`src/rtl/pc_fetch_ctrl.sv`:
```
// Fetch-stage sequencer: owns the PC, issues one instruction fetch at a time,
// and presents fetched instructions to decode through a stallable slot.
module pc_fetch_ctrl #(
  parameter logic [31:0] RESET_PC = 32'h0000_0000
) (
  input  logic        clk,
  input  logic        rst,
  output logic        imem_req_valid,
  input  logic        imem_req_ready,
  output logic [31:0] imem_req_addr,
  input  logic        imem_rsp_valid,
  input  logic [31:0] imem_rsp_data,
  input  logic        redirect_valid,
  input  logic [31:0] redirect_pc,
  input  logic        stall,
  output logic        if_valid,
  output logic [31:0] if_pc,
  output logic [31:0] if_instr,
  output logic [31:0] pc,
  output logic        misaligned
);

  typedef enum logic [2:0] {
    IDLE  = 3'd0,
    REQ   = 3'd1,
    WAIT  = 3'd2,
    HOLD  = 3'd3,
    DRAIN = 3'd4
  } state_t;

  state_t      state, state_nxt;
  logic [31:0] hold_data;
  logic        consume;
  logic        slot_free;

  assign consume   = if_valid & ~stall;
  assign slot_free = ~if_valid | consume;

  always_ff @(posedge clk) begin
    if (rst) state <= IDLE;
    else     state <= state_nxt;
  end

  // Redirect outranks everything; which state follows depends on whether a
  // stale request is left outstanding that must be drained.
  always_comb begin
    state_nxt = state;
    if (redirect_valid) begin
      unique case (state)
        REQ:     state_nxt = imem_req_ready ? DRAIN : REQ;
        WAIT:    state_nxt = imem_rsp_valid ? REQ : DRAIN;
        DRAIN:   state_nxt = imem_rsp_valid ? REQ : DRAIN;
        default: state_nxt = REQ;
      endcase
    end else begin
      unique case (state)
        IDLE:    state_nxt = REQ;
        REQ:     if (imem_req_ready) state_nxt = WAIT;
        WAIT:    if (imem_rsp_valid) state_nxt = slot_free ? REQ : HOLD;
        HOLD:    if (consume) state_nxt = REQ;
        DRAIN:   if (imem_rsp_valid) state_nxt = REQ;
        default: state_nxt = IDLE;
      endcase
    end
  end

  always_comb begin
    imem_req_valid = (state == REQ);
    imem_req_addr  = pc;
  end

  // PC, output slot and hold buffer. The PC only advances when an instruction
  // enters the slot, so it also names the instruction in the hold buffer.
  always_ff @(posedge clk) begin
    if (rst) begin
      pc         <= RESET_PC;
      if_valid   <= 1'b0;
      if_pc      <= 32'h0;
      if_instr   <= 32'h0;
      hold_data  <= 32'h0;
      misaligned <= 1'b0;
    end else if (redirect_valid) begin
      pc         <= {redirect_pc[31:2], 2'b00};
      if_valid   <= 1'b0;
      hold_data  <= 32'h0;
      misaligned <= |redirect_pc[1:0];
    end else begin
      misaligned <= 1'b0;
      if (state == WAIT && imem_rsp_valid && slot_free) begin
        if_valid <= 1'b1;
        if_pc    <= pc;
        if_instr <= imem_rsp_data;
        pc       <= pc + 32'd4;
      end else if (state == WAIT && imem_rsp_valid) begin
        hold_data <= imem_rsp_data;
      end else if (state == HOLD && consume) begin
        if_valid  <= 1'b1;
        if_pc     <= pc;
        if_instr  <= hold_data;
        hold_data <= 32'h0;
        pc        <= pc + 32'd4;
      end else if (consume) begin
        if_valid <= 1'b0;
      end
    end
  end

endmodule

```
`config.mk`:
```
export PLATFORM = asap7
export DESIGN_NAME = pc_fetch_ctrl
export DESIGN_NICKNAME = d
export VERILOG_FILES = /design/src/rtl/pc_fetch_ctrl.sv
export SDC_FILE = /design/constraint.sdc
export NUM_CORES = 1
export LEC_CHECK = 0
export BUFFER_PORTS_ARGS = -buffer_cell BUFx2_ASAP7_75t_R
export CAP_MARGIN = 10
export CORE_MARGIN = 0.5
export CORE_UTILIZATION = 49
export CORNER = BC
export CTS_CLUSTER_DIAMETER = 30
export DETAILED_ROUTE_END_ITERATION = 10
export PLACE_DENSITY = 0.87
export SYNTH_ARGS = -nofsm -noshare
export SYNTH_HDL_FRONTEND = slang
export SYNTH_SLANG_ARGS = --single-unit
```
`constraint.sdc`:
```
# times in ps, capacitances in fF
create_clock -name clk -period 217 [get_ports clk]
set_input_delay 32.55 -clock clk [delete_from_list [all_inputs] [get_ports clk]]
set_output_delay 32.55 -clock clk [all_outputs]
set_load 2 [all_outputs]
```
==> results of run 1 <==
## cell type report
cell class                 instances  area (um2)
clock buffer                      23       5.176
clock inverter                     9       1.531
fill                             948       75.45
inverter                         110       4.884
multi-input combinational        498       51.07
sequential                       129       37.65
tap                              106       3.091
tie                                6      0.2624
timing repair buffer             334       26.43
## worst max-delay path, cell delays in order (launching register included)
cell	delay (ps)
DFFHQNx2	47
OR4x1	31
BUFx6f	18
OR4x1	34
OR3x1	29
OA211x2	26
AO221x1	23
## sequential cells by signal (all words and copies together), names as in the netlist
signal,cells
hold_data,32
if_instr,32
if_pc,30
imem_req_addr,30
state,3
if_valid,1
misaligned,1
## timing repair
action / CTS / global route
hold buffers: 71 / 2
hold endpoints to repair: 59 / 2
gates resized for setup: 0 / 3
setup buffers: 0 / 2
setup endpoints to repair: 0 / 7
## worst max-delay path by stage
stage	from	endpoint	slack, ps	cells past startpoint
floorplan	state[1]	if_instr[26]	-2	8
global placement	imem_req_addr[2]	imem_req_addr[30]	4	6
detailed placement	imem_req_addr[2]	imem_req_addr[26]	1	5
CTS	imem_req_addr[2]	imem_req_addr[30]	2	6
global route	state[2]	imem_req_valid	0.8	3
finish	imem_req_addr[2]	imem_req_addr[21]	2	6
## routing by layer
metal  share of wire [%]  up-vias
M1                     -     3363
M2                    37     4656
M3                    49      712
M4                    10      169
M5                   4.8        0
M6                     0        0
M7                     0        -
## cell usage after synthesis, types with 2 or more instances
library cell	instances
AND2x2	10
AND3x1	84
AND4x1	7
AND5x1	3
AO21x1	12
AO221x1	3
AO22x1	9
AO31x2	5
AO32x1	12
AOI21x1	37
AOI22x1	2
BUFx2	108
BUFx3	2
BUFx6f	2
DFFHQNx1	129
INVx1	107
INVx2	3
NAND2x1	38
NOR2x1	50
NOR3x1	2
OA211x2	69
OA21x2	48
OA31x2	2
OAI21x1	3
OR2x2	10
OR3x1	61
OR4x1	17
OR5x1	5
XNOR2x2	6
## power groups by stage
stage | registers, mW | logic (mW) | clock network (mW)
after CTS | 0.938 | 0.278 | 1.15
after floorplan | 0.966 | 0.162 | 0
after global routing | 0.938 | 0.292 | 1.18
after detailed placement | 0.965 | 0.249 | 0
after global placement | 0.965 | 0.247 | 0
final | 0.938 | 0.282 | 1.15
## cells by family after synthesis
logic type,share of synthesized area [%]
AOI/OAI and AO/OA,23.39
and+or+nand+nor,25.38
other,0.04297
DFF,36.95
buffers and inverters,12.96
xor gates and xnor gates,1.275
## stage by stage
step,utilization (%),instances
after floorplan,-,855
after global placement,57.33,1108
after detailed placement,57.33,1108
after CTS,63.12,1211
after global routing,63.29,1215
final,63.29,1215
==> results.cfg, run 1 <==
[floorplan]
die_h_um = 15.41
dieArea_um2 = 237.6
coreArea_um2 = 205.5
io_pins = 201
rows = 53
die_x_um = 15.41
start_util_pct = 49.52

[sta]
clock_skew_ps = 5.064
final.setup.worst_slack_ps = 1.921
max-slew-margin-rel_pct = 80.05
finalCritPeriodShare_pct = 99.11
fin_hold_ws_ps = 3.005
fin_tns_setup_ps = 0
setup_viol = 0
fin_crit_ps = 215.1
drv_slew = 0
rsz0062_at_grt = false
finalHoldViolations = 0
tightestPinTransition_ps = 63.85
fmax_mhz = 4649

[clock_network]
cts_root_buffer = BUFx4
clock_path_buffers = 2
insertion_delay_ps = 63
path_clk_slew_ps = 12
clock_sinks = 129
htreeDepth = 4
cts_tree = built
cts_inserted_buffers = 17

[yosys]
postSynthAreaPerCell_um2 = 0.1198
yosys_warnings = 1
synth_cells = 850
synth.top_cell.area_share_pct = 36.95
synth_area_leaders = DFFHQNx1 37%, OA211x2 7.9%, BUFx2 7.7%, AND3x1 7.2%, OR3x1 5.2%
synthesis.area_um2 = 101.8
synth_async_sr_flop_share_pct = 0
ys_seq_area_share_pct = 36.95
ys_dominant_reg_cell = DFFHQNx1
yosys.area.top_type = DFFHQNx1
synth_cell_types = 33
synth_seq_cells = 129

[grt]
grt_overflow = 0
grt_use_m3_pct = 24.77
grt_use_total_pct = 12.39
use_m4_pct = 3.118
use_m2_pct = 28.28
grt_pass1_wl_mm = 3.921
first_global_vias = 8293
grt_max_degree = 42
top_usage_layer = M2

[routing]
vias = 8900
route.m3.wl_mm = 1.185
wl_m2_um = 891
drt_pass1_iterations = 4
viasPerCell = 7.325
drt_iter0_markers = 207
wl_m4_um = 247
wire_per_inst_um = 2.009
wirelength_mm = 2.441
antenna_left = 0
drcViolationCount = 0

[worst_setup_path]
r2r_slack_ps = 2
rr_endpoint = imem_req_addr[21]
worstPathArrival_ps = 274
crit_path_start_kind = flip-flop
r2r_cells = 6
worst_setup_path_end_kind = flip-flop
cp_max_fo = 9
worst_ep_required_time_ps = 276
critPathKind = reg -> reg
r2r-start = imem_req_addr[2]

[placed_design]
dp_hpwl_mm = 1.659
detailedPlace.worstSlack_ps = 1.377
numPortBuffers = 194
place_area_um2 = 117.9
gp_congestion = 0.5854

[final_layout]
final_cell_area_um2 = 130.1
synthToLayoutAreaGrowth_pct = 27.80
diodes = 0
drive_gt1_share_pct = 47.79
final_cell_mix = 267 x BUFx2, 127 x DFFHQNx1, 106 x INVx1
finalNetCount = 1166
final_common_cell = BUFx2

[power]
power_leakage_nw = 88.28
power.share.clock_pct = 48.4
power_density_nw_per_um2 = 18190
seq_power_share_pct = 39.6
finalPower_mw = 2.366
combPwrFrac_pct = 11.9
peakVddDrop_v = 0.006439
swShare_pct = 25.00
power.internal_mw = 1.775
switchingPower_mw = 0.5915

[status]
status = complete, no violations

[hold_path]
holdPathStages = 3
hold_path_class = in -> reg
hold_start = redirect_pc[28]
hold-path-endpoint = imem_req_addr[28]

[flow_run]
max_cap_viol_count = 0
Note: power is estimated with default switching activity, not from simulation.
==> run 2, diff against run 1 <==
--- a/config.mk
+++ b/config.mk
@@ -5,14 +5,16 @@
 export SDC_FILE = /design/constraint.sdc
 export NUM_CORES = 1
 export LEC_CHECK = 0
+export ABC_AREA = 1
 export BUFFER_PORTS_ARGS = -buffer_cell BUFx2_ASAP7_75t_R
 export CAP_MARGIN = 10
 export CORE_MARGIN = 0.5
-export CORE_UTILIZATION = 49
+export CORE_UTILIZATION = 50
 export CORNER = BC
 export CTS_CLUSTER_DIAMETER = 30
 export DETAILED_ROUTE_END_ITERATION = 10
 export PLACE_DENSITY = 0.87
+export SKIP_LAST_GASP = 1
 export SYNTH_ARGS = -nofsm -noshare
 export SYNTH_HDL_FRONTEND = slang
 export SYNTH_SLANG_ARGS = --single-unit
==> run 2 against run 1 <==
  * First-iteration DRC count fell by 39%
  * Cell area rose by 8.2%
  * Wire length up 1.3%
  * Final cell count is 8.1% higher
  * Synthesized cell count up 12%
  * Sequential share of layout area down 2.2 points
  * Largest power group unchanged
  * Clock skew increased by 0.95 ps
  * Setup slack gained 6.3 ps
  * Sequential power up 2%
==> results.cfg, run 2 <==
[status]
status = complete, no violations

[clock_network]
cts_root_buffer = BUFx4
path_clk_slew_ps = 13
htreeDepth = 4
cts_tree = built
insertion_delay_ps = 64
cts_inserted_buffers = 17
clock_sinks = 129
clock_path_buffers = 2

[worst_setup_path]
r2r_cells = 7
r2r-start = imem_req_addr[12]
rr_endpoint = imem_req_addr[17]
path_common_cell = NAND2x1
cp_slowest_cell = DFFHQNx1
crit_family = simple AND/OR/NAND/NOR gates
cp_max_fo = 7
worst_setup_path_end_kind = flip-flop
r2r_slack_ps = 8
crit_chain = NOR2x1 -> NAND2x1 -> NOR2x1 -> NAND2x1 -> XOR2x2 -> NAND2x1 -> AOI21x1
worstPathArrival_ps = 257
path_buf_inv = 0
critPathMaxStageDelay_ps = 59
crit_path_start_kind = flip-flop
critPathKind = reg -> reg
worst_ep_required_time_ps = 265

[yosys]
synth.top_cell.area_share_pct = 32.87
ys_seq_area_share_pct = 32.87
yosys.area.top_type = DFFHQNx1
yosys_warnings = 1
synth_seq_cells = 129
synth_commonest_cells = 144 x INVx1, 129 x DFFHQNx1, 113 x NOR2x1
synth_cells = 954
postSynthAreaPerCell_um2 = 0.1200
synth_area_leaders = DFFHQNx1 33%, AOI211x1 9.5%, NOR2x1 8.6%, AOI21x1 7.4%, NAND2x1 6.8%
synthesis.area_um2 = 114.4
synth_async_sr_flop_share_pct = 0
ys_dominant_reg_cell = DFFHQNx1
synth_most_common_cell = INVx1
synth_cell_types = 26

[grt]
grt_pass1_wl_mm = 3.976
grt_max_degree = 35
grt_overflow = 0
first_global_vias = 8417
grt_use_total_pct = 11.60

[placed_design]
dp_hpwl_mm = 1.767
detailedPlace.worstSlack_ps = 2.717
dp_cells = 1208
numPortBuffers = 194
gp_congestion = 0.5637

[sta]
finalCritPeriodShare_pct = 96.22
fmax_mhz = 4789
clock_skew_ps = 6.014
setup_viol = 0
tightestPinTransition_ps = 100.3
final.setup.worst_slack_ps = 8.193
drv_slew = 0
max-slew-margin-rel_pct = 68.66
fin_tns_setup_ps = 0
rsz0062_at_grt = false
fin_hold_ws_ps = 1.412
finalHoldViolations = 0
fin_crit_ps = 208.8

[final_layout]
final_cell_mix = 259 x BUFx2, 143 x INVx1, 129 x DFFHQNx1
drive_gt1_share_pct = 37.07
finalNetCount = 1261
n_fill_cell = 1072
top_regs = hold_data: 32 flops, if_instr: 32 flops
final_common_cell = BUFx2
layout.cells.non_filler = 1313
synthToLayoutAreaGrowth_pct = 22.97
diodes = 0
seqCellArea_um2 = 37.62
multi_input_area_um2 = 62.71

[routing]
drt_iter0_markers = 127
wirelength_mm = 2.472
wire_per_inst_um = 1.883
antenna_left = 0
viasPerCell = 6.714
drt_pass1_iterations = 4
vias = 8815
drcViolationCount = 0

[power]
peakVddDrop_v = 0.006309
power_leakage_nw = 86.73
power_density_nw_per_um2 = 16580

[floorplan]
rows = 55
io_pins = 201
start_util_pct = 51.15
coreArea_um2 = 223.7
die_x_um = 16.13
die_h_um = 16.13
dieArea_um2 = 260.1

[hold_path]
hold_path_class = in -> reg
hold-path-endpoint = if_instr[30]
holdPathStages = 5
hold_start = imem_rsp_data[30]

[flow_run]
max_cap_viol_count = 0
==> run 2: cell types whose count changed in the layout (fill, tap and decap cells not counted), moves of 52 or more <==
cell,delta
OAI21x1,+53
NOR2x1,+60
OR3x1,-59
OA211x2,-69
AO21x1,+56
NAND2x1,+52
AND3x1,-80
AOI211x1,+62
==> run 2: tightest hold or removal path, cell delays in order <==
cell and delay (ps):
BUFx2 11, INVx1 9, OAI21x1 8, NOR2x1 7
NOR2x1 8
==> run 2: stage by stage <==
step                utilization (%)  total power [mW]  area [um2]
floorplan                         -             1.215       114.7
detailed placement            57.82             1.297       129.4
CTS                           62.37             2.328       139.5
finish                        62.90             2.333       140.7
global placement              57.82             1.294       129.4
global route                  62.90             2.379       140.7
==> run 2: layer usage <==
| metal | vias up | global-route usage [%] | wire length (um) |
|---|---|---|---|
| M2 | 4620 | 26.65 | 930 |
| M5 | 0 | 3.546 | 100 |
| M4 | 144 | 3.034 | 225 |
| M6 | 0 | 0 | 0 |
| M3 | 575 | 23.33 | 1215 |
| M1 | 3476 | - | - |
| M7 | - | 0 | 0 |
==> run 2: final cells by class <==
cell class / instances / share of cell area, %
Clock buffer: 22 / 3.253
Clock inverter: 9 / 0.7252
Inverter: 147 / 4.610
Multi-Input combinational cell: 577 / 44.56
Sequential cell: 129 / 26.73
Tap cell: 110 / 2.279
Tie cell: 6 / 0.1865
Timing Repair Buffer: 313 / 17.65
==> run 2: logic make-up after synthesis <==
kind of cell	count (synthesis)	synth area share, %
buf+inv	247	12.45
flops	129	32.87
compound gates	298	31.46
xor+xnor	9	1.261
other cells	1	0.03822
simple gates	270	21.93
==> run 2: timing repair <==
action / 4_1_cts / 5_1_grt
setup buffers: 0 / 9
gates resized for setup: 1 / 7
hold endpoints to repair: 71 / 4
hold buffers: 62 / 3
pin swaps: 1 / 1
setup endpoints to repair: 1 / 47
==> run 2: worst max path at each step <==
stage	startpoint	to	slack, ps	cells after the start
finish	imem_req_addr[12]	imem_req_addr[17]	8	7
global route	state[2]	hold_data[25]	0.2	10
CTS	state[1]	imem_req_valid	0.9	4
detailed placement	state[2]	imem_req_addr[27]	3	10
global placement	state[2]	imem_req_addr[28]	6	10
floorplan	imem_req_addr[2]	imem_req_addr[20]	4	8
==> run 2: where the power goes <==
| group | leakage [nW] | switching (mW) | internal (mW) |
|---|---|---|---|
| combinational | 60.5 | 0.198 | 0.152 |
| clock | 5.01 | 0.409 | 0.622 |
| sequential | 21.2 | 0.0254 | 0.927 |
==> run 3, diff against run 2 <==
--- a/config.mk
+++ b/config.mk
@@ -13,7 +13,8 @@
 export CORNER = BC
 export CTS_CLUSTER_DIAMETER = 30
 export DETAILED_ROUTE_END_ITERATION = 10
-export PLACE_DENSITY = 0.87
+export HOLD_SLACK_MARGIN = 3.0
+export PLACE_DENSITY = 0.81
 export SKIP_LAST_GASP = 1
 export SYNTH_ARGS = -nofsm -noshare
 export SYNTH_HDL_FRONTEND = slang
==> run 3 against run 2 <==
  * Critical path depth rose by 2
  * Final cell count barely moved
  * Setup slack got worse by 6.5 ps
  * Fmax fell by 3.0%
  * Core utilization rose by 0.27 points
==> results.cfg, run 3 (same netlist as run 2, synthesis figures left out) <==
[final_layout]
final_cell_mix = 265 x BUFx2, 144 x INVx1, 128 x DFFHQNx1
finalNetCount = 1261
diodes = 0
drive_gt1_share_pct = 37.04
top_regs = hold_data: 32 flops, if_instr: 32 flops
final_util_pct = 63.17
final_cell_area_um2 = 141.3
synthToLayoutAreaGrowth_pct = 23.49
final_common_cell = BUFx2

[worst_setup_path]
cp_max_fo = 33
startpoint = state[2]
critPathKind = reg -> reg
crit_path_start_kind = flip-flop
worst_setup_path_end_kind = flip-flop
worst_ep_required_time_ps = 264
r2r-start = state[2]
worstPathArrival_ps = 263

[power]
peakVddDrop_v = 0.005683
power_density_nw_per_um2 = 17320
power_leakage_nw = 87.32

[sta]
finalCritPeriodShare_pct = 99.22
clock_skew_ps = 4.188
max-slew-margin-rel_pct = 66.60
tightestPinTransition_ps = 106.9
rsz0062_at_grt = true
fin_tns_setup_ps = 0
fmax_mhz = 4644
setup_viol = 0
fin_crit_ps = 215.3
finalHoldViolations = 0
final.setup.worst_slack_ps = 1.683
drv_slew = 0

[hold_path]
hold_start = imem_req_ready
hold_path_class = in -> reg

[clock_network]
cts_root_buffer = BUFx4
cts_inserted_buffers = 17
clock_sinks = 129
cts_tree = built
clock_path_buffers = 2
path_clk_slew_ps = 12
insertion_delay_ps = 63
htreeDepth = 4

[floorplan]
dieArea_um2 = 260.1
io_pins = 201
die_x_um = 16.13
coreArea_um2 = 223.7
rows = 55
die_h_um = 16.13
start_util_pct = 51.15

[routing]
vias = 8609
drcViolationCount = 0
wire_per_inst_um = 1.868
drt_iter0_markers = 114
antenna_left = 0
drt_pass1_iterations = 4
wirelength_mm = 2.454
viasPerCell = 6.552

[grt]
grt_overflow = 0
grt_use_total_pct = 11.65
grt_pass1_wl_mm = 3.968
first_global_vias = 8437
grt_max_degree = 34

[placed_design]
gp_congestion = 0.5499
dp_hpwl_mm = 1.754
place_area_um2 = 129.3
numPortBuffers = 194
detailedPlace.worstSlack_ps = 1.699

[flow_run]
max_cap_viol_count = 0

[status]
status = complete, no violations
==> run 3: worst paths after layout <==
check                       end  slack, ps  cells after the start
setup / recovery  hold_data[13]          2                      9
hold / removal         state[2]          5                      5
setup reg to reg  hold_data[13]          2                      9
hold reg to reg    hold_data[8]         40                      1
==> run 3: per-stage QoR <==
stage	hold WS, ps	cells	total power, mW
floorplan	35.69	959	1.215
global placement	39.21	1209	1.292
detailed placement	38.90	1209	1.294
CTS	4.359	1313	2.451
global route	4.481	1314	2.498
finish	5.199	1314	2.448
==> run 3: worst max-delay path, stage by stage (launching register included) <==
cell	delay [ps]
DFFHQNx1	43
INVx2	14
NOR2x2	13
NAND2x2	10
NOR2x2	16
BUFx12f	19
INVx1	16
BUFx6f	21
OA21x2	21
AOI211x1	11
==> run 3: repair_timing <==
item | CTS | global route
hold buffers | 71 | 0
setup endpoints to repair | 1 | 46
setup buffers | 1 | 1
endpoints found under the hold margin | 92 | 0
resized for setup | 0 | 10
pin swaps | 0 | 0
==> run 3: where the power goes <==
part	leakage, nW	internal (mW)	switching [mW]
sequential	21.2	0.928	0.0280
clock	5.80	0.739	0.410
combinational	60.3	0.149	0.194
total	87.3	1.82	0.632
==> run 3: layout make-up <==
type	count	area, um2
Fill cell	1147	82.41
Multi-Input combinational cell	577	62.65
Sequential cell	129	37.63
Timing Repair Buffer	313	24.73
Inverter	147	6.474
Clock buffer	27	5.599
Tap cell	110	3.208
Clock inverter	5	0.7727
Tie cell	6	0.2624
==> run 3: per-layer routing <==
metal | up-vias | wire, um | track usage, %
M7 | - | 0 | 0
M6 | 0 | 0 | 0
M5 | 0 | 85 | 3.110
M4 | 138 | 202 | 3.185
M3 | 479 | 1174 | 22.82
M2 | 4515 | 991 | 27.78
M1 | 3477 | - | -
